File: src/rtl/decode_regfile_stage.sv
// decode_regfile_stage: RV instruction decode + register read.
// Scoreboard stall, writeback bypass, hard-wired x0, flush.
module decode_regfile_stage #(
    parameter int XLEN      = 64,
    parameter int NREGS     = 32,
    parameter bit WB_BYPASS = 1'b1
) (
    input  logic            clk,
    input  logic            reset,
    input  logic            in_valid,
    output logic            in_ready,
    input  logic [31:0]     instruction,
    output logic            out_valid,
    input  logic            out_ready,
    output logic [6:0]      out_opcode,
    output logic [4:0]      out_rd,
    output logic [2:0]      out_funct3,
    output logic [4:0]      out_rs1,
    output logic [4:0]      out_rs2,
    output logic [6:0]      out_funct7,
    output logic [XLEN-1:0] out_rdata1,
    output logic [XLEN-1:0] out_rdata2,
    output logic            out_writes_rd,
    input  logic            wb_valid,
    input  logic [4:0]      wb_rd,
    input  logic [XLEN-1:0] wb_data,
    input  logic            flush
);
    localparam int AW = $clog2(NREGS);

    localparam logic [6:0] OP_R    = 7'b0110011;
    localparam logic [6:0] OP_R32  = 7'b0111011;
    localparam logic [6:0] OP_I    = 7'b0010011;
    localparam logic [6:0] OP_I32  = 7'b0011011;
    localparam logic [6:0] OP_LD   = 7'b0000011;
    localparam logic [6:0] OP_JAL  = 7'b1101111;
    localparam logic [6:0] OP_JALR = 7'b1100111;
    localparam logic [6:0] OP_LUI  = 7'b0110111;
    localparam logic [6:0] OP_AUI  = 7'b0010111;
    localparam logic [6:0] OP_ST   = 7'b0100011;
    localparam logic [6:0] OP_BR   = 7'b1100011;

    typedef struct packed {
        logic [6:0]      opcode;
        logic [4:0]      rd;
        logic [2:0]      funct3;
        logic [4:0]      rs1;
        logic [4:0]      rs2;
        logic [6:0]      funct7;
        logic [XLEN-1:0] rdata1;
        logic [XLEN-1:0] rdata2;
        logic            writes_rd;
    } id_ex_t;

    logic [6:0]      opcode;
    logic [4:0]      rd;
    logic [4:0]      rs1;
    logic [4:0]      rs2;
    logic [AW-1:0]   rdi;
    logic [AW-1:0]   s1;
    logic [AW-1:0]   s2;
    logic [AW-1:0]   wbi;
    logic            wr_op;
    logic            writes_rd;
    logic            uses_rs1;
    logic            uses_rs2;
    logic [NREGS-1:0] pend;
    logic [NREGS-1:0] pend_nxt;
    logic [XLEN-1:0] rf [NREGS];
    logic            byp1;
    logic            byp2;
    logic            clr1;
    logic            clr2;
    logic            wb_hit_rd;
    logic            hazard;
    logic            issue;
    logic [XLEN-1:0] rd1;
    logic [XLEN-1:0] rd2;
    id_ex_t          ex_d;
    id_ex_t          ex_q;

    assign opcode = instruction[6:0];
    assign rd     = instruction[11:7];
    assign rs1    = instruction[19:15];
    assign rs2    = instruction[24:20];
    assign rdi    = rd[AW-1:0];
    assign s1     = rs1[AW-1:0];
    assign s2     = rs2[AW-1:0];
    assign wbi    = wb_rd[AW-1:0];

    // opcode class -> destination / source usage
    always_comb begin
        wr_op    = 1'b0;
        uses_rs1 = 1'b1;
        uses_rs2 = 1'b0;
        unique case (opcode)
            OP_R, OP_R32: begin
                wr_op    = 1'b1;
                uses_rs2 = 1'b1;
            end
            OP_I, OP_I32, OP_LD, OP_JALR: begin
                wr_op = 1'b1;
            end
            OP_JAL, OP_LUI, OP_AUI: begin
                wr_op    = 1'b1;
                uses_rs1 = 1'b0;
            end
            OP_ST, OP_BR: begin
                uses_rs2 = 1'b1;
            end
            default: begin
            end
        endcase
    end

    assign writes_rd = wr_op && (rd != 5'd0);

    assign wb_hit_rd = wb_valid && (wbi == rdi);
    assign byp1 = WB_BYPASS && wb_valid && (wbi == s1);
    assign byp2 = WB_BYPASS && wb_valid && (wbi == s2);
    assign clr1 = (s1 == '0) || !pend[s1] || byp1;
    assign clr2 = (s2 == '0) || !pend[s2] || byp2;

    // WAW releases on writeback even without bypass
    assign hazard = (uses_rs1 && !clr1)
                 || (uses_rs2 && !clr2)
                 || (writes_rd && pend[rdi] && !wb_hit_rd);

    assign in_ready = !reset && !flush && !hazard
                   && (!out_valid || out_ready);
    assign issue = in_valid && in_ready;

    assign rd1 = (s1 == '0) ? '0 : byp1 ? wb_data : rf[s1];
    assign rd2 = (s2 == '0) ? '0 : byp2 ? wb_data : rf[s2];

    assign ex_d = '{
        opcode:    opcode,
        rd:        rd,
        funct3:    instruction[14:12],
        rs1:       rs1,
        rs2:       rs2,
        funct7:    instruction[31:25],
        rdata1:    rd1,
        rdata2:    rd2,
        writes_rd: writes_rd
    };

    // scoreboard update: flush clears, set beats same-cycle clear
    always_comb begin
        pend_nxt = pend;
        if (flush) begin
            pend_nxt = '0;
        end else begin
            if (wb_valid) pend_nxt[wbi] = 1'b0;
            if (issue && writes_rd) pend_nxt[rdi] = 1'b1;
        end
        pend_nxt[0] = 1'b0;
    end

    // pending-write bits
    always_ff @(posedge clk or posedge reset) begin
        if (reset) pend <= '0;
        else       pend <= pend_nxt;
    end

    // register file write port; x0 never written
    always_ff @(posedge clk or posedge reset) begin
        if (reset) begin
            for (int i = 0; i < NREGS; i++) rf[i] <= '0;
        end else if (wb_valid && (wbi != '0)) begin
            rf[wbi] <= wb_data;
        end
    end

    // output bundle register with valid/ready hold
    always_ff @(posedge clk or posedge reset) begin
        if (reset) begin
            out_valid <= 1'b0;
            ex_q      <= '0;
        end else if (flush) begin
            out_valid <= 1'b0;
        end else if (issue) begin
            out_valid <= 1'b1;
            ex_q      <= ex_d;
        end else if (out_ready) begin
            out_valid <= 1'b0;
        end
    end

    assign out_opcode    = ex_q.opcode;
    assign out_rd        = ex_q.rd;
    assign out_funct3    = ex_q.funct3;
    assign out_rs1       = ex_q.rs1;
    assign out_rs2       = ex_q.rs2;
    assign out_funct7    = ex_q.funct7;
    assign out_rdata1    = ex_q.rdata1;
    assign out_rdata2    = ex_q.rdata2;
    assign out_writes_rd = ex_q.writes_rd;

endmodule
File: config.mk
export PLATFORM = ihp-sg13g2
export DESIGN_NAME = decode_regfile_stage
export DESIGN_NICKNAME = d
export VERILOG_FILES = /design/src/rtl/decode_regfile_stage.sv
export SDC_FILE = /design/constraint.sdc
export NUM_CORES = 2
export LEC_CHECK = 0
export ABC_CLOCK_PERIOD_IN_PS = 46400
export BUFFER_PORTS_ARGS = -buffer_cell sg13g2_buf_4
export CORE_MARGIN = 35
export CORE_UTILIZATION = 44
export CTS_CLUSTER_SIZE = 5
export DETAILED_ROUTE_END_ITERATION = 8
export GPL_TIMING_DRIVEN = 1
export SETUP_SLACK_MARGIN = 0.1
export SLEW_MARGIN = 25
export SYNTH_ARGS = -nofsm -noshare
export SYNTH_HDL_FRONTEND = slang
export SYNTH_SLANG_ARGS = --single-unit
File: constraint.sdc
create_clock -name clk -period 46.4 [get_ports clk]
set_clock_uncertainty 0.05 [all_clocks]
set_input_delay 6.96 -clock clk [delete_from_list [all_inputs] [get_ports clk]]
set_output_delay 6.96 -clock clk [all_outputs]
set_load 0.02 [all_outputs]
==> flow_metrics.py <==
metrics = {
    "timing": {
        "worstMarginPinSlew_ps": 1560,
        "setup_viol": 0,
        "fin_setup_tns_ps": 0,
        "rsz0062_at_grt": "no",
        "max-slew-margin-rel_pct": 37.9,
        "max_freq_mhz": 62.1,
        "finalCriticalPeriod_ps": 16110,
        "fin_crit_sh_pct": 34.7,
        "finalHoldViolations": 0,
        "drv_fanout": 4,
        "report.final.slew_viol_count": 0,
    },
    "detailed_routing": {
        "vias": 82600,
        "drtAntennaViolNets": 0,
        "drt_iter0_drc": 5980,
        "first_pass_iters": 8,
        "wl_per_cell_um": 61.4,
        "drt_wl_total_um": 603000,
        "drcViolationCount": 0,
        "viasPerCell": 8.41,
    },
    "yosys": {
        "synth.distinct_cells": 37,
        "yosysWarnings": 1,
        "syn_area_per_cell_um2": 25.4,
        "ys_seq_area_share_pct": 49.5,
        "synthXorXnorAreaFrac_pct": 0.101,
        "synth_seq_cells": 2177,
        "synthCells": 8479,
        "synth-compound-area-share_pct": 4.05,
        "synth.area.mux_share_pct": 36.8,
        "synth_simple_gate_area_share_pct": 3.83,
        "syn_area_um2": 215000,
        "synthFlopType": "dfrbpq_1",
        "synth_fp_nets": 8586,
        "synth_comb_area_leader": "multiplexers",
    },
    "finish": {
        "seq_area_um2": 107000,
        "multi_input_area_um2": 96300,
        "drive_gt1_share_pct": 8.26,
        "area_growth_pct": 12.7,
        "layout.cells.non_filler": 9827,
        "fin_nets": 9902,
        "nFillCells": 25000,
        "fin_area_um2": 243000,
        "postLayoutCoreUtil_pct": 49.9,
    },
    "power": {
        "powerDensity_nw_per_um2": 26.4,
        "ir_drop_uv": 595,
        "leakage_nw": 17300,
    },
    "floorplan": {
        "ioPinCount": 270,
        "core_area_um2": 486000,
        "tap_cells": 0,
        "die_w_um": 770,
        "start_util_pct": 44.3,
        "die_h_um": 770,
        "fp.dieArea_um2": 592000,
        "std_cell_rows": 184,
    },
    "placed_design": {
        "place_congestion": 0.528,
        "dp_cells": 9276,
        "port_buffers": 269,
        "post_dp_cell_area_um2": 219000,
        "dp.final_hpwl_um": 448000,
    },
    "clocking": {
        "path_clk_slew_ps": 20,
        "clockBufferDepth": 4,
        "clock_sinks": 2177,
        "hold_buffers": 0,
        "numCtsBuffers": 517,
        "cts_tree": "built",
        "cts_setup_buffers": 0,
        "clock-root-buffer": "buf_16",
        "htree_levels": 6,
        "post_cts_resize_count": 0,
        "insertion_delay_ps": 490,
    },
    "worst_setup_path": {
        "endpoint_kind": "output port",
        "crit_fanout": 8,
        "required_ps": 39390,
        "worstSetupStartpointType": "primary input",
        "setup.worst_path.class": "in2out",
        "cp_data_arrival_time_ps": 9100,
    },
    "global_route": {
        "grt-ovfl-total": 0,
        "antenna_found_initial": 10,
        "grt_usage_pct": 12.6,
        "grt_first_pass_wirelength_um": 827000,
        "grt_max_degree": 17,
        "first_global_vias": 84500,
    },
    "worst_hold_path": {
        "hold_path.class": "reg2reg",
    },
    "run_status": {
        "violations": "max-fanout violations",
        "status": "finished with violations",
    },
    "flow_run": {
        "drv_cap": 0,
    },
}
cells by family after synthesis:
| kind of cell | Yosys count |
|---|---|
| mux | 3402 |
| xor+xnor | 15 |
| buf+inv | 1105 |
| flops | 2177 |
| compound gates | 832 |
| simple gates | 948 |
registers in the layout, indices dropped and copies added (netlist names):
signal and count:
out_rd 5, pend 31, out_valid 1, rf 1984, out_rs1 5, out_rs2 5, out_opcode 7, out_rdata2 64
out_rdata1 64, out_funct7 7, out_writes_rd 1, out_funct3 3
cell type report:
type	count	area share (%)
sequential	2177	43.9
timing repair buffer	1863	6.37
clock buffer	530	9.89
multi-input combinational	5197	39.7
antenna	21	0.0471
inverter	39	0.0882
per-stage QoR:
step | total power [mW] | worst slack [ps] | hold WS [ps]
global placement | 3.99 | 30480 | 233
detailed placement | 4.02 | 30450 | 243
global route | 6.52 | 30350 | 268
finish | 6.40 | 30290 | 248
CTS | 6.36 | 30450 | 247
floorplan | 4.14 | 2800 | 222
cells in the final DEF, fill, tap and decap left out, types with 3 or more instances in the layout:
cell type and instances:
or3_1 8, and3_1 6, nor2_2 3, nand2_1 186, mux2_1 2529, a21o_1 7, mux4_1 873, nand4_1 39
nor4_2 3, xnor2_1 7, nand3b_1 13, and2_1 39, or2_1 22, nor2b_1 71, nor3_1 76, a21oi_1 146
a221oi_1 161, o21ai_1 362, antennanp 21, buf_1 1594, xor2_1 8, nor4_1 16, a22oi_1 156, nor2_1 200
buf_16 529, inv_1 38, nand2b_1 133, nand3_1 114, buf_4 269, and4_1 13, dfrbpq_1 2177
worst max-delay path, stage by stage:
cell and delay [ps]:
buf_4 110, nor2b_1 1180, nor2b_1 310, nor4_1 60
o21ai_1 130, and4_1 220, buf_4 120
worst paths after layout:
check	startpoint	to	slack, ps	depth (start not counted)
worst min register to register	rf[1308]	rf[1308]	250	2
worst max-delay path	instruction[23]	in_ready	30290	7
min in group asynchronous	reset	out_valid	6820	2
worst min-delay path	rf[1308]	rf[1308]	250	2
max in group asynchronous	reset	rf[80]	36240	15
worst max register to register	pend[10]	out_rdata1[36]	42510	15
routing by layer:
| metal | routed length, µm | global-route usage, % | part of all wire (%) | vias up |
|---|---|---|---|---|
| Metal1 | - | - | - | 37400 |
| Metal2 | 280000 | 27.7 | 46 | 41900 |
| Metal3 | 292000 | 22.2 | 48 | 3132 |
| Metal4 | 28700 | 0.743 | 4.8 | 123 |
| Metal5 | 3380 | 0.205 | 0.56 | - |
where the power goes:
group | total (mW) | switching (mW) | internal (mW)
Sequential | 3.23 | 0.192 | 3.03
Clock | 2.38 | 0.712 | 1.65
Combinational | 0.792 | 0.332 | 0.459
synth_stat cells (2+ instances only):
library cell / n / share of area (%)
and2_1: 39 / 0.16
dfrbpq_1: 2177 / 50
or3_1: 8 / 0.047
xnor2_1: 7 / 0.047
nand2b_1: 133 / 0.56
nor2_2: 3 / 0.015
nor2b_2: 2 / 0.012
nand3_1: 114 / 0.48
mux2_1: 2529 / 21
mux4_1: 873 / 15
buf_16: 21 / 0.44
a221oi_1: 161 / 1.1
buf_2: 335 / 1.4
nor2_1: 200 / 0.67
nand4_1: 39 / 0.20
or4_1: 2 / 0.013
a22oi_1: 156 / 0.79
nand2_1: 186 / 0.63
nor4_2: 3 / 0.030
and3_1: 6 / 0.035
buf_8: 77 / 0.84
and4_1: 13 / 0.088
nor2b_1: 71 / 0.30
nand3b_1: 13 / 0.077
or2_1: 22 / 0.093
xor2_1: 8 / 0.054
a21o_1: 7 / 0.041
inv_1: 38 / 0.096
nor4_1: 16 / 0.081
o21ai_1: 362 / 1.5
a21oi_1: 146 / 0.62
nor3_1: 76 / 0.32
buf_1: 392 / 1.3
buf_4: 241 / 1.6
Note: power is estimated with default switching activity, not from simulation.
